[src/rtl/reg_alu_seq_if.sv]
// Instruction stream, reg_alu control and status bundle for reg_alu_seq.
// Defining REG_ALU_SEQ_ILLEGAL_TRAP_EN adds the illegal status flag.
interface reg_alu_seq_if;
    logic [15:0] instr_in;
    logic        instr_valid;
    logic        instr_ready;
    logic        wr;
    logic        s;
    logic [1:0]  operation;
    logic [2:0]  rd_addr_a;
    logic [2:0]  rd_addr_b;
    logic [2:0]  wr_addr;
    logic [15:0] d_out;
    logic        cout;
    logic        carry_flag;
    logic        busy;
    logic        halted;
    logic [15:0] retired;
`ifdef REG_ALU_SEQ_ILLEGAL_TRAP_EN
    logic        illegal;
`endif

    modport slave (
        input  instr_in, instr_valid, cout,
        output instr_ready, wr, s, operation, rd_addr_a, rd_addr_b, wr_addr,
               d_out, carry_flag, busy, halted, retired
`ifdef REG_ALU_SEQ_ILLEGAL_TRAP_EN
        , output illegal
`endif
    );

    modport master (
        output instr_in, instr_valid, cout,
        input  instr_ready, wr, s, operation, rd_addr_a, rd_addr_b, wr_addr,
               d_out, carry_flag, busy, halted, retired
`ifdef REG_ALU_SEQ_ILLEGAL_TRAP_EN
        , input illegal
`endif
    );
endinterface

[src/rtl/reg_alu_seq.sv]
// Instruction FIFO plus multi-cycle decode FSM driving the reg_alu datapath.
// Optional REG_ALU_SEQ_ILLEGAL_TRAP_EN: illegal opcodes halt and raise illegal.
module reg_alu_seq #(
    parameter int FIFO_DEPTH = 4
) (
    input  logic         clk,
    input  logic         reset,
    reg_alu_seq_if.slave bus
);
    localparam int PTR_W = $clog2(FIFO_DEPTH);

    typedef enum logic [2:0] {
        S_FETCH, S_DECODE, S_IMM, S_LDW, S_EXEC, S_WB, S_HALTED
    } state_e;

    localparam logic [2:0] OPC_NOP  = 3'b000;
    localparam logic [2:0] OPC_LDI  = 3'b001;
    localparam logic [2:0] OPC_ALU  = 3'b010;
    localparam logic [2:0] OPC_HALT = 3'b011;

    state_e         state_q, state_d;
    logic [15:0]    ir_q, ir_d;
    logic [15:0]    imm_q, imm_d;
    logic [15:0]    retired_q, retired_d;
    logic           carry_q, carry_d;
    logic [PTR_W:0] wr_ptr_q, rd_ptr_q;
    logic [15:0]    fifo_mem [FIFO_DEPTH];
    logic [15:0]    fifo_head;
    logic           fifo_empty, fifo_full;
    logic           push, pop, retire;
    logic           unused_ir_bits;
`ifdef REG_ALU_SEQ_ILLEGAL_TRAP_EN
    logic           illegal_q, illegal_d;
`endif

    // Extra pointer MSB distinguishes full from empty when the indices match.
    assign fifo_empty = (wr_ptr_q == rd_ptr_q);
    assign fifo_full  = (wr_ptr_q[PTR_W] != rd_ptr_q[PTR_W]) &&
                        (wr_ptr_q[PTR_W-1:0] == rd_ptr_q[PTR_W-1:0]);
    assign push       = bus.instr_valid && !fifo_full;
    assign fifo_head  = fifo_mem[rd_ptr_q[PTR_W-1:0]];

    // NOTE: the storage array is deliberately not reset; validity comes from the pointers.
    always_ff @(posedge clk) begin
        if (push) begin
            fifo_mem[wr_ptr_q[PTR_W-1:0]] <= bus.instr_in;
        end
    end

    // NOTE: all state updates use non-blocking assignments so every register samples pre-edge values.
    always_ff @(posedge clk) begin
        if (reset) begin
            wr_ptr_q  <= '0;
            rd_ptr_q  <= '0;
            state_q   <= S_FETCH;
            ir_q      <= '0;
            imm_q     <= '0;
            retired_q <= '0;
            carry_q   <= 1'b0;
`ifdef REG_ALU_SEQ_ILLEGAL_TRAP_EN
            illegal_q <= 1'b0;
`endif
        end else begin
            if (push) wr_ptr_q <= wr_ptr_q + {{PTR_W{1'b0}}, 1'b1};
            if (pop)  rd_ptr_q <= rd_ptr_q + {{PTR_W{1'b0}}, 1'b1};
            state_q   <= state_d;
            ir_q      <= ir_d;
            imm_q     <= imm_d;
            retired_q <= retired_d;
            carry_q   <= carry_d;
`ifdef REG_ALU_SEQ_ILLEGAL_TRAP_EN
            illegal_q <= illegal_d;
`endif
        end
    end

    // NOTE: every output of this block gets a default first, so no path can infer a latch.
    always_comb begin
        state_d = state_q;
        ir_d    = ir_q;
        imm_d   = imm_q;
        carry_d = carry_q;
        pop     = 1'b0;
        retire  = 1'b0;
`ifdef REG_ALU_SEQ_ILLEGAL_TRAP_EN
        illegal_d = illegal_q;
`endif
        case (state_q)
            S_FETCH: begin
                if (!fifo_empty) begin
                    pop     = 1'b1;
                    ir_d    = fifo_head;
                    state_d = S_DECODE;
                end
            end
            S_DECODE: begin
                case (ir_q[15:13])
                    OPC_NOP:  begin retire = 1'b1; state_d = S_FETCH;  end
                    OPC_LDI:  state_d = S_IMM;
                    OPC_ALU:  state_d = S_EXEC;
                    OPC_HALT: begin retire = 1'b1; state_d = S_HALTED; end
                    default: begin
`ifdef REG_ALU_SEQ_ILLEGAL_TRAP_EN
                        illegal_d = 1'b1;
                        state_d   = S_HALTED;
`else
                        retire  = 1'b1;
                        state_d = S_FETCH;
`endif
                    end
                endcase
            end
            S_IMM: begin
                if (!fifo_empty) begin
                    pop     = 1'b1;
                    imm_d   = fifo_head;
                    state_d = S_LDW;
                end
            end
            S_LDW:    begin retire = 1'b1; state_d = S_FETCH; end
            S_EXEC:   state_d = S_WB;
            S_WB: begin
                carry_d = bus.cout;
                retire  = 1'b1;
                state_d = S_FETCH;
            end
            S_HALTED: state_d = S_HALTED;
            default:  state_d = S_FETCH;
        endcase
        retired_d = retired_q + {15'd0, retire};
    end

    assign bus.wr          = (state_q == S_LDW) || (state_q == S_WB);
    assign bus.s           = (state_q == S_LDW);
    assign bus.operation   = ((state_q == S_EXEC) || (state_q == S_WB)) ? ir_q[12:11] : 2'b00;
    assign bus.d_out       = (state_q == S_LDW) ? imm_q : 16'h0000;
    assign bus.wr_addr     = ir_q[10:8];
    assign bus.rd_addr_a   = ir_q[7:5];
    assign bus.rd_addr_b   = ir_q[4:2];
    assign bus.instr_ready = !fifo_full;
    assign bus.busy        = (state_q != S_FETCH) || !fifo_empty;
    assign bus.halted      = (state_q == S_HALTED);
    assign bus.carry_flag  = carry_q;
    assign bus.retired     = retired_q;
`ifdef REG_ALU_SEQ_ILLEGAL_TRAP_EN
    assign bus.illegal     = illegal_q;
`endif
    assign unused_ir_bits  = ^ir_q[1:0];
endmodule

[src/flat_wrapper.sv]
// flat-port wrapper written by rule: the top's interface ports become plain ports
module reg_alu_seq_flat 
#(
    parameter int FIFO_DEPTH = 4
)
  (clk, reset, bus_instr_in, bus_instr_valid, bus_cout, bus_instr_ready, bus_wr, bus_s, bus_operation, bus_rd_addr_a, bus_rd_addr_b, bus_wr_addr, bus_d_out, bus_carry_flag, bus_busy, bus_halted, bus_retired);
  reg_alu_seq_if bus_i ();
  input  logic clk;
  input  logic reset;
  input wire logic [$bits(bus_i.instr_in)-1:0] bus_instr_in;
  input wire logic [$bits(bus_i.instr_valid)-1:0] bus_instr_valid;
  input wire logic [$bits(bus_i.cout)-1:0] bus_cout;
  output wire logic [$bits(bus_i.instr_ready)-1:0] bus_instr_ready;
  output wire logic [$bits(bus_i.wr)-1:0] bus_wr;
  output wire logic [$bits(bus_i.s)-1:0] bus_s;
  output wire logic [$bits(bus_i.operation)-1:0] bus_operation;
  output wire logic [$bits(bus_i.rd_addr_a)-1:0] bus_rd_addr_a;
  output wire logic [$bits(bus_i.rd_addr_b)-1:0] bus_rd_addr_b;
  output wire logic [$bits(bus_i.wr_addr)-1:0] bus_wr_addr;
  output wire logic [$bits(bus_i.d_out)-1:0] bus_d_out;
  output wire logic [$bits(bus_i.carry_flag)-1:0] bus_carry_flag;
  output wire logic [$bits(bus_i.busy)-1:0] bus_busy;
  output wire logic [$bits(bus_i.halted)-1:0] bus_halted;
  output wire logic [$bits(bus_i.retired)-1:0] bus_retired;
  assign bus_i.instr_in = bus_instr_in;
  assign bus_i.instr_valid = bus_instr_valid;
  assign bus_i.cout = bus_cout;
  assign bus_instr_ready = bus_i.instr_ready;
  assign bus_wr = bus_i.wr;
  assign bus_s = bus_i.s;
  assign bus_operation = bus_i.operation;
  assign bus_rd_addr_a = bus_i.rd_addr_a;
  assign bus_rd_addr_b = bus_i.rd_addr_b;
  assign bus_wr_addr = bus_i.wr_addr;
  assign bus_d_out = bus_i.d_out;
  assign bus_carry_flag = bus_i.carry_flag;
  assign bus_busy = bus_i.busy;
  assign bus_halted = bus_i.halted;
  assign bus_retired = bus_i.retired;
  reg_alu_seq #(.FIFO_DEPTH(FIFO_DEPTH)) u_core (.clk(clk), .reset(reset), .bus(bus_i));
endmodule
[config.mk]
export PLATFORM = ihp-sg13g2
export DESIGN_NAME = reg_alu_seq_flat
export DESIGN_NICKNAME = d
export VERILOG_FILES = /design/src/rtl/reg_alu_seq_if.sv /design/src/rtl/reg_alu_seq.sv /design/src/flat_wrapper.sv
export SDC_FILE = /design/constraint.sdc
export NUM_CORES = 1
export LEC_CHECK = 0
export ABC_AREA = 1
export BUFFER_PORTS_ARGS = -buffer_cell sg13g2_buf_4
export CORE_ASPECT_RATIO = 0.7
export CORE_MARGIN = 35
export CORE_UTILIZATION = 55
export CTS_CLUSTER_DIAMETER = 80
export DETAILED_ROUTE_END_ITERATION = 7
export GPL_ROUTABILITY_DRIVEN = 0
export PLACE_DENSITY = 0.8
export SYNTH_ARGS = -nofsm -noshare
export SYNTH_HDL_FRONTEND = slang
export SYNTH_SLANG_ARGS = --single-unit
[constraint.sdc]
create_clock -name clk -period 2 [get_ports clk]
set_input_delay 0.4 -clock clk [delete_from_list [all_inputs] [get_ports clk]]
set_output_delay 0.4 -clock clk [all_outputs]
set_load 0.03 [all_outputs]
==> summary.txt, run 1 <==
Timing
  • Achievable frequency: ~500 MHz
  • Final WS setup: -0.0127 ns
  • Worst relative slew slack: between 80% and 90%
  • Final hold vios: 0
  • Min Hold Slack: approximately 0.19 ns
  • Final Skew: 0.00647 ns
  • Fin Setup TNS: -0.0127 ns
  • Max-fanout violation count: 1
  • Worst-Margin Slew: 0.450 ns
  • Final worst path period share: 101%
  • Setup violators final: 1
  • RSZ-0062 raised after global routing: yes
  • Final Slew Violations: 0
  • Fin crit period: 2.01 ns

Power and ir drop
  • Leak Pwr: 361 nW
  • Worst vdd ir: 9.84 mV
  • Power Total: slightly above 0.009 W
  • Pwr dens: 662 mW/mm^2

Detailed routing
  • Metal4 routed WL: 859 um
  • Total wire length: 22.0 mm
  • Routed Metal3 length: 8.67 mm
  • Drt initial violations: 263
  • Vias per inst: 5.44
  • Metal2 Routed Length: 12.5 mm
  • Routed length per instance: around 24 um
  • Post-route ant nets: 0
  • Via count: 4,944
  • Number of remaining DRC errors: 0
  • Drt pass-1 iters: 4

GRT
  • Total track usage: 6.75%
  • GR Overflow Total: 0
  • Pin count of the biggest net entering global routing: 17
  • Global-route wire length before repair: 33.8 mm
  • Initial antenna violation count: 0
  • Vias in the first global route: 4,994

Worst setup path
  • Max incr delay on CP: 0.23 ns
  • Worst Path Required: 2.24 ns
  • Worst path arrival time: 2.25 ns
  • Cell Chain, Critical Path: buf_1, nor3_2, nand2_2, nand2_2, nand4_1, buf_2, nor3_2, nand4_1, nor3_2, nand3_1, nor3_2, nand2_2, nand2b_2, nor2b_2
  • Slowest cell on crit path: nand4_1
  • Most frequent CP cell: nor3_2
  • CP Launch Type: flop
  • Crit path max fanout: 5
  • Critical path class: reg -> reg
  • Crit. End Element: flop

Cells and area
  • Synthesis-to-layout area growth: 35.9%
  • Fillers: 720
  • Fraction of layout cells with a size suffix above 1: 15.7%
  • Register area: 0.00598 mm^2
  • Multi-input gate area: 0.00339 mm^2
  • Final Non-Filler Cells: 908
  • Antenna cells: 0
  • Most common cell after layout, fill and taps aside: tiehi
  • Most frequent cells in the layout: tiehi (122), dfrbpq_1 (119), o21ai_1 (114), inv_1 (81), a21oi_1 (80)
  • Layout Nets: 924

Floorplan
  • Core Area: 0.0178 mm^2
  • IO Pins: 69
  • Cell Rows: 29
  • Starting Density: 57.1%
  • Die ar.: 0.0427 mm^2
  • Die span in x: 232 um
  • Die height: 184 um
  • # Taps: 0

Clock tree
  • Reg clk slew, reported paths: 0.02 ns
  • Clk root buf: buf_8
  • CTS tree: built
  • H-tree levels: 5
  • Maximum clock path buffer count: 3
  • # hold bufs at CTS: 0
  • Clock sinks: around 120
  • Number of CTS-inserted buffers: 49
  • Clock Latency Late Sink: 0.36 ns

Yosys
  • Yosys warns: 1
  • Mapped Area: 0.0102 mm^2
  • Distinct cells, synth: 24
  • Top cell type's share of synthesized area: 58.8%
  • Top post-synthesis cells by area: dfrbpq_1 (59%), o21ai_1 (10%), a21oi_1 (7.1%), nand2_1 (5.6%), inv_1 (4.0%)
  • Mapped Cells: 633
  • Synth area leader: dfrbpq_1
  • Sequential cell area fraction in the yosys report: 58.8%
  • Mean Syn Cell Area: 16.0 um^2
  • FF+latch count, synth: 122

Placement
  • DP Worst Slack: 0.00141 ns
  • Placed insts: 831
  • Count of input and output buffers: 68
  • Hpwl dp: between 15 and 20 mm

Outcome
  • Outcome: finished with violations
  • Failing checks: max-fanout violations, negative setup slack

Job
  • Maxcap violations: 0

Worst hold path
  • Hold crit path type: in -> reg
[routing by layer]
metal	global-route usage (%)	vias to the layer above	part of all wire (%)
Metal1	-	2588	-
Metal2	17.6	2223	57
Metal3	10.1	133	39
Metal4	0.150	0	3.9
Metal5	0	-	0
[cells in the mapped netlist]
cell	instances
o21ai_1	114
buf_1	47
and3_1	2
a21oi_1	80
dfrbpq_1	122
nor2_2	1
nor3_2	6
nor2b_2	1
mux2_1	2
nand2_1	78
nand3b_1	2
nand2_2	2
nor3_1	21
xnor2_1	3
nor2_1	44
a22oi_1	2
nand4_1	2
buf_8	1
nor2b_1	18
nand2b_2	1
nand3_1	6
inv_1	75
inv_2	2
tiehi	1
[flip-flops by register name (all words and copies together), names as in the netlist, named ones only]
register and count:
u_core.fifo_mem 64, u_core.bus.retired 16, u_core.imm_q 16, u_core.ir_q 14, u_core.rd_ptr_q 3, u_core.state_q 3, u_core.wr_ptr_q 3, u_core.bus.carry_flag 1
[report_power, final]
part	switching (W)	internal [W]
registers	0.000240	0.00411
clock network	0.000926	0.00237
logic	0.000968	0.000520
total	0.00213	0.00700
[cell families (layout without fill, tap and decap cells)]
logic type,count (synthesis),count (layout),synth area share (%)
AO/OA/AOI/OAI,196,196,17.5
AND/OR/NAND/NOR,184,184,15.0
buffers and inverters,125,279,7.75
flip-flops,122,122,58.8
XOR/XNOR,3,3,0.429
multiplexers,2,2,0.357
other,1,122,0.0715
[final cells by class]
type / count / share of cell area (%)
Tie cell: 122 / 6.41
Clock inverter: 6 / 0.237
Multi-Input combinational cell: 385 / 24.5
Clock buffer: 49 / 10.9
Inverter: 77 / 3.11
Timing Repair Buffer: 147 / 11.5
Sequential cell: 122 / 43.3
[repair_timing]
item / in CTS / in global routing
pin swaps: 0 / 12
gates resized for setup: 0 / 7
setup buffers: 2 / 20
hold endpoints to repair: 0 / 0
endpoints found under the setup margin: 1 / 4
[final timing paths]
path	from	endpoint	slack (ns)	depth (start not counted)
max	u_core.state_q[1]$_SDFFE_PP0P_	u_core.bus.retired[15]$_SDFF_PP0_	-0.01	14
min	reset	u_core.bus.retired[4]$_SDFF_PP0_	0.19	2
max reg2reg	u_core.state_q[1]$_SDFFE_PP0P_	u_core.bus.retired[15]$_SDFF_PP0_	-0.01	14
min reg2reg	u_core.fifo_mem[0][8]$_DFFE_PP_	u_core.fifo_mem[0][8]$_DFFE_PP_	0.29	2
[critical path: cells and delay by family, from the launching register on]
family        cells  cell delay (ns)
flops             1             0.21
simple gates     12             1.47
buf+inv           2             0.21
[through the flow]
stage / util (%) / cell area [um^2]
2_1_floorplan: - / 11000
4_1_cts: 76.7 / 13600
3_3_place_gp: 68.0 / 12100
6_report: 77.6 / 13800
3_5_place_dp: 68.0 / 12100
5_1_grt: 77.6 / 13800
Power figures use the tool's default switching activity.
==> inputs of run 2 (changes only) <==
--- a/config.mk
+++ b/config.mk
@@ -14,6 +14,7 @@
 export DETAILED_ROUTE_END_ITERATION = 7
 export GPL_ROUTABILITY_DRIVEN = 0
 export PLACE_DENSITY = 0.8
+export SETUP_SLACK_MARGIN = 0.1
 export SYNTH_ARGS = -nofsm -noshare
 export SYNTH_HDL_FRONTEND = slang
 export SYNTH_SLANG_ARGS = --single-unit
==> run 2 against run 1 <==
  * The run ends with max-fanout violations unresolved
  * Non-clock buffer count up 4
  * Combinational power hardly changed
  * Sequential power about the same
  * Critical path depth up 3
  * Critical path type unchanged
  * Critical endpoint is now u_core.bus.retired[9]$_SDFF_PP0_
  * Largest cell class unchanged
==> summary.txt, run 2 (same netlist as run 1, synthesis figures left out) <==
Detailed routing
  • Drt pass-1 iters: 4
  • Post-route ant nets: 0
  • Routed length per instance: 24.2 um
  • Total wire length: between 20 and 25 mm
  • Number of remaining DRC errors: 0
  • Vias per inst: roughly 5.5
  • Drt initial violations: approximately 280
  • Via count: 4,972

Cells and area
  • Max reg flops: between 60 and 70
  • Multi-input gate area: 0.00341 mm^2
  • Fin area: 0.0139 mm^2
  • Synthesis-to-layout area growth: 36.5%
  • Register area: 0.00598 mm^2
  • Layout Nets: 928
  • Most common cell after layout, fill and taps aside: tiehi
  • Most frequent cells in the layout: tiehi (122), dfrbpq_1 (119), o21ai_1 (114), a21oi_1 (80), inv_1 (79)
  • Fraction of layout cells with a size suffix above 1: 16.4%
  • Fillers: about 700
  • Antenna cells: 0
  • Final Non-Filler Cells: 912

Timing
  • Final hold vios: 0
  • Final Skew: roughly 0.0085 ns
  • Worst-Margin Slew: 0.431 ns
  • Max-fanout violation count: 1
  • Final Slew Violations: 0
  • Fin Setup TNS: 0 ns
  • RSZ-0062 raised after global routing: yes
  • Worst relative slew slack: 82.8%
  • Final worst path period share: roughly nine tenths
  • Fin crit period: 1.78 ns
  • Achievable frequency: 562 MHz
  • Setup violators final: 0

Floorplan
  • Die ar.: 0.0427 mm^2
  • Starting Density: 57.1%
  • Cell Rows: 29
  • # Taps: 0
  • Die span in x: 232 um
  • IO Pins: 69
  • Die height: about 180 um
  • Core Area: 0.0178 mm^2

Worst hold path
  • Hold endpoint: u_core.bus.retired[5]$_SDFF_PP0_
  • Hold crit path type: in -> reg
  • Hold Crit Depth: 2
  • Hold wc startpoint: reset

Worst setup path
  • Worst path arrival time: 2.02 ns
  • Crit path max fanout: 6
  • Worst R2R End: u_core.bus.retired[9]$_SDFF_PP0_
  • Worst Path Required: 2.24 ns
  • Crit. End Element: flop
  • Critical path class: reg -> reg
  • Flop-to-flop setup slack: 0.22 ns
  • CP Launch Type: flop
  • Worst Reg-to-Reg Cells: 17
  • Worst r2r src: u_core.state_q[2]$_SDFFE_PP0P_

GRT
  • Initial antenna violation count: 0
  • Vias in the first global route: 5,036
  • Pin count of the biggest net entering global routing: 17
  • Global-route wire length before repair: 34.0 mm
  • Total track usage: 6.79%
  • GR Overflow Total: 0

Placement
  • DP Area: 0.0121 mm^2
  • Count of input and output buffers: a little under 70
  • Hpwl dp: between 15 and 20 mm
  • Placed insts: 831

Clock tree
  • Number of CTS-inserted buffers: 49
  • Reg clk slew, reported paths: 0.02 ns
  • Clock sinks: 122
  • # hold bufs at CTS: 0
  • H-tree levels: 5
  • Maximum clock path buffer count: 3
  • Clock Latency Late Sink: 0.37 ns
  • CTS tree: built
  • Clk root buf: buf_8

Outcome
  • Failing checks: max-fanout violations
  • Outcome: finished with violations

Power and ir drop
  • Leak Pwr: 360 nW
  • Power Total: 0.00913 W
  • Pwr dens: between 600 and 700 mW/mm^2
  • Worst vdd ir: between 9 and 10 mV

Job
  • Maxcap violations: 0
-- run 2: changes by cell type in the layout (fill, tap and decap cells not counted), moves of 2 or more --
| cell | change |
|---|---|
| nor2_1 | -2 |
| nor3_1 | -3 |
| inv_2 | +2 |
| inv_1 | -2 |
| nor2_2 | +2 |
| buf_1 | +3 |
| nor3_2 | +3 |
-- run 2: area by class of cell --
class	count	area share (%)
timing repair buffer	151	11.6
inverter	77	3.13
clock buffer	49	10.8
tie	122	6.39
clock inverter	6	0.236
sequential	122	43.1
multi-input combinational	385	24.6
-- run 2: per-layer routing --
| layer | GRT usage (%) | wire, um | up-vias |
|---|---|---|---|
| Metal1 | - | - | 2600 |
| Metal5 | 0 | 0 | - |
| Metal3 | 10.1 | 8690 | 129 |
| Metal4 | 0.150 | 798 | 0 |
| Metal2 | 17.7 | 12600 | 2243 |
-- run 2: per-stage QoR --
step | utilization (%) | hold slack [ns] | setup slack (ns)
after global placement | 68.0 | 0.277 | 0.128
after floorplan | - | 0.268 | 0.134
final | 78.0 | 0.185 | 0.221
after detailed placement | 68.0 | 0.282 | 0.00141
after global routing | 78.0 | 0.156 | 0.0595
after CTS | 77.1 | 0.168 | 0.112
-- run 2: how the worst max path moves through the flow --
stage,endpoint,slack (ns),start,cells past startpoint
after floorplan,u_core.bus.retired[15]$_SDFF_PP0_,0.13,u_core.state_q[1]$_SDFFE_PP0P_,13
after global placement,u_core.bus.retired[15]$_SDFF_PP0_,0.13,u_core.state_q[2]$_SDFFE_PP0P_,13
after detailed placement,u_core.bus.retired[15]$_SDFF_PP0_,0.001,u_core.state_q[1]$_SDFFE_PP0P_,13
after CTS,u_core.bus.retired[15]$_SDFF_PP0_,0.11,u_core.state_q[1]$_SDFFE_PP0P_,14
after global routing,u_core.bus.retired[15]$_SDFF_PP0_,0.06,u_core.state_q[0]$_SDFFE_PP0P_,14
final,u_core.bus.retired[9]$_SDFF_PP0_,0.22,u_core.state_q[2]$_SDFFE_PP0P_,17
-- run 2: critical path, cell delays in order, from the launching register on --
cell	delay, ns
dfrbpq_2	0.22
inv_2	0.05
nor3_2	0.12
nor2_2	0.07
nand2_2	0.05
nand4_1	0.08
buf_2	0.11
nor3_2	0.14
nand4_1	0.18
buf_1	0.11
buf_1	0.07
buf_1	0.07
buf_1	0.06
buf_1	0.06
buf_2	0.08
nor2_2	0.06
nor2_1	0.05
nor3_2	0.07
-- run 2: power breakdown --
group          switching [W]  internal (W)
Sequential          0.000242       0.00411
Clock               0.000936       0.00237
Combinational       0.000962      0.000511
-- run 2: repair_timing --
item,4_1_cts,5_1_grt
setup buffers,11,15
pin swaps,5,10
endpoints found under the setup margin,2,23
cloned,0,0
resized for setup,0,13
==> inputs of run 3 (changes only) <==
--- a/config.mk
+++ b/config.mk
@@ -13,7 +13,7 @@
 export CTS_CLUSTER_DIAMETER = 80
 export DETAILED_ROUTE_END_ITERATION = 7
 export GPL_ROUTABILITY_DRIVEN = 0
-export PLACE_DENSITY = 0.8
+export PLACE_DENSITY_LB_ADDON = 0.15
 export SETUP_SLACK_MARGIN = 0.1
 export SYNTH_ARGS = -nofsm -noshare
 export SYNTH_HDL_FRONTEND = slang
==> run 3 against run 2 <==
  * The flow still finishes with violations (max-fanout violations)
  * Worst hold slack improved by 0.022 ns
  * Core utilization down 0.65 points
  * Clock power about the same
  * Total power is 0.44% lower
  * Die area did not move
  * First-iteration DRC count decreased by 35%
  * Count of clock-buffer cells in the layout unchanged
  * Register-to-register slack worse by 0.02 ns
  * Critical endpoint is now u_core.bus.retired[15]$_SDFF_PP0_
  * Largest power group unchanged
==> summary.txt, run 3 (same netlist as run 1, synthesis figures left out) <==
Cells and area
  • Synthesis-to-layout area growth: 35.4%
  • Antenna cells: 0
  • Max reg flops: 64
  • Layout Nets: 916
  • Most frequent cells in the layout: tiehi (122), dfrbpq_1 (119), o21ai_1 (114), inv_1 (81), a21oi_1 (80)
  • Most common cell after layout, fill and taps aside: tiehi
  • Multi-input gate area: 0.00339 mm^2
  • Register area: roughly 0.006 mm^2
  • Fin area: 0.0137 mm^2
  • Fillers: slightly above 700
  • Fraction of layout cells with a size suffix above 1: 15.6%
  • Util after Layout: 77.3%

Floorplan
  • Die span in x: 232 um
  • # Taps: 0
  • Die ar.: around 0.043 mm^2
  • Cell Rows: 29
  • Starting Density: 57.1%
  • IO Pins: between 60 and 70
  • Core Area: 0.0178 mm^2
  • Die height: about 180 um

Outcome
  • Outcome: finished with violations
  • Failing checks: max-fanout violations

Detailed routing
  • Post-route ant nets: 0
  • Routed length per instance: 23.0 um
  • Vias per inst: 5.40
  • Drt initial violations: 182
  • Number of remaining DRC errors: 0
  • Via count: 4,856
  • Drt pass-1 iters: 4
  • Total wire length: 20.7 mm

Clock tree
  • CTS tree: built
  • Clk root buf: buf_8
  • Number of CTS-inserted buffers: 49
  • Reg clk slew, reported paths: 0.02 ns
  • Clock Latency Late Sink: roughly 0.37 ns
  • H-tree levels: 5
  • Clock sinks: roughly 120
  • # hold bufs at CTS: 0
  • Maximum clock path buffer count: 3

GRT
  • Initial antenna violation count: 0
  • Pin count of the biggest net entering global routing: 17
  • Vias in the first global route: between 4,000 and 5,000
  • Total track usage: 6.35%
  • Global-route wire length before repair: 31.9 mm
  • GR Overflow Total: 0

Worst setup path
  • Crit. End Element: flop
  • Worst r2r src: u_core.state_q[2]$_SDFFE_PP0P_
  • Worst path arrival time: between 2 and 2.5 ns
  • Worst R2R End: u_core.bus.retired[15]$_SDFF_PP0_
  • Worst Reg-to-Reg Cells: 13
  • Worst Path Required: approximately 2.2 ns
  • Crit path max fanout: 4
  • Flop-to-flop setup slack: 0.20 ns
  • CP startpoint: u_core.state_q[2]$_SDFFE_PP0P_
  • CP Launch Type: flop
  • Critical path class: reg -> reg

Timing
  • Final worst path period share: 89.9%
  • Final Slew Violations: 0
  • Worst-Margin Slew: 0.326 ns
  • Final Skew: 0.00718 ns
  • Max-fanout violation count: 1
  • Final WS setup: 0.202 ns
  • Fin crit period: 1.80 ns
  • Fin Setup TNS: 0 ns
  • RSZ-0062 raised after global routing: no
  • Achievable frequency: 556 MHz
  • Final hold vios: 0
  • Worst relative slew slack: 87.0%
  • Setup violators final: 0

Placement
  • DP Area: around 0.012 mm^2
  • Count of input and output buffers: just under 70
  • DP Worst Slack: 0.0586 ns
  • Hpwl dp: 15.6 mm

Job
  • Maxcap violations: 0

Power and ir drop
  • Worst vdd ir: 7.91 mV
  • Leak Pwr: 362 nW
  • Pwr dens: 661 mW/mm^2

Worst hold path
  • Hold wc startpoint: bus_instr_in[1]
  • Hold endpoint: u_core.fifo_mem[3][1]$_DFFE_PP_
  • Hold Crit Depth: 3
  • Hold crit path type: in -> reg
[run 3: changes by cell type in the layout (fill, tap and decap cells not counted)]
| cell | before | now |
|---|---|---|
| nor2_2 | 3 | 2 |
| buf_1 | 73 | 66 |
| nor2_1 | 42 | 43 |
| buf_4 | 69 | 70 |
| nand2_2 | 2 | 3 |
| inv_2 | 2 | 0 |
| nor3_2 | 9 | 6 |
| nand2_1 | 78 | 77 |
| nor3_1 | 18 | 21 |
| inv_1 | 79 | 81 |
| buf_2 | 9 | 3 |
[run 3: per-stage QoR]
stage | hold WS, ns | power, W | instances
CTS | 0.194 | 0.00909 | 887
global placement | 0.278 | 0.00569 | 830
floorplan | 0.268 | 0.00525 | 754
finish | 0.207 | 0.00909 | 900
detailed placement | 0.282 | 0.00576 | 830
global route | 0.205 | 0.00946 | 900
[run 3: what timing repair did]
| item | in CTS | in global routing |
|---|---|---|
| gates resized for setup | 0 | 7 |
| pin swaps | 1 | 9 |
| setup endpoints to repair | 2 | 5 |
| setup buffers | 2 | 13 |
[run 3: where the power goes]
| part | internal (W) | switching, W |
|---|---|---|
| Sequential | 0.00411 | 0.000222 |
| Clock | 0.00237 | 0.000934 |
| Combinational | 0.000516 | 0.000939 |
[run 3: worst max path at each step]
| stage | to | slack (ns) |
|---|---|---|
| finish | u_core.bus.retired[15]$_SDFF_PP0_ | 0.20 |
| global route | u_core.bus.retired[15]$_SDFF_PP0_ | 0.04 |
| CTS | u_core.bus.retired[15]$_SDFF_PP0_ | 0.15 |
| detailed placement | u_core.bus.retired[15]$_SDFF_PP0_ | 0.06 |
| global placement | u_core.bus.retired[15]$_SDFF_PP0_ | 0.20 |
| floorplan | u_core.bus.retired[15]$_SDFF_PP0_ | 0.13 |
[run 3: worst max-delay path, stage by stage (launching register included)]
cell and delay [ns]:
dfrbpq_2 0.19, buf_2 0.10, nor3_2 0.13, nor2_2 0.07, nand2_2 0.06, nand4_1 0.14
nor3_2 0.12, nand4_1 0.16, nor3_2 0.15, nand3_1 0.14, nor3_2 0.18, nand2_2 0.09
nand2b_2 0.03, nor2b_2 0.09
[run 3: layout make-up]
class                      count  area share, %
clock buffer                  49           10.9
clock inverter                 6          0.238
inverter                      77           3.13
multi-input combinational    385           24.7
sequential                   122           43.5
tie                          122           6.44
timing repair buffer         139           11.1
[run 3: layer usage]
| layer | GRT usage, % | routed length [um] | share of wire (%) |
|---|---|---|---|
| Metal2 | 15.9 | 11300 | 55 |
| Metal3 | 10.0 | 8930 | 43 |
| Metal4 | 0.130 | 391 | 1.9 |
| Metal5 | 0 | 35 | 0.17 |
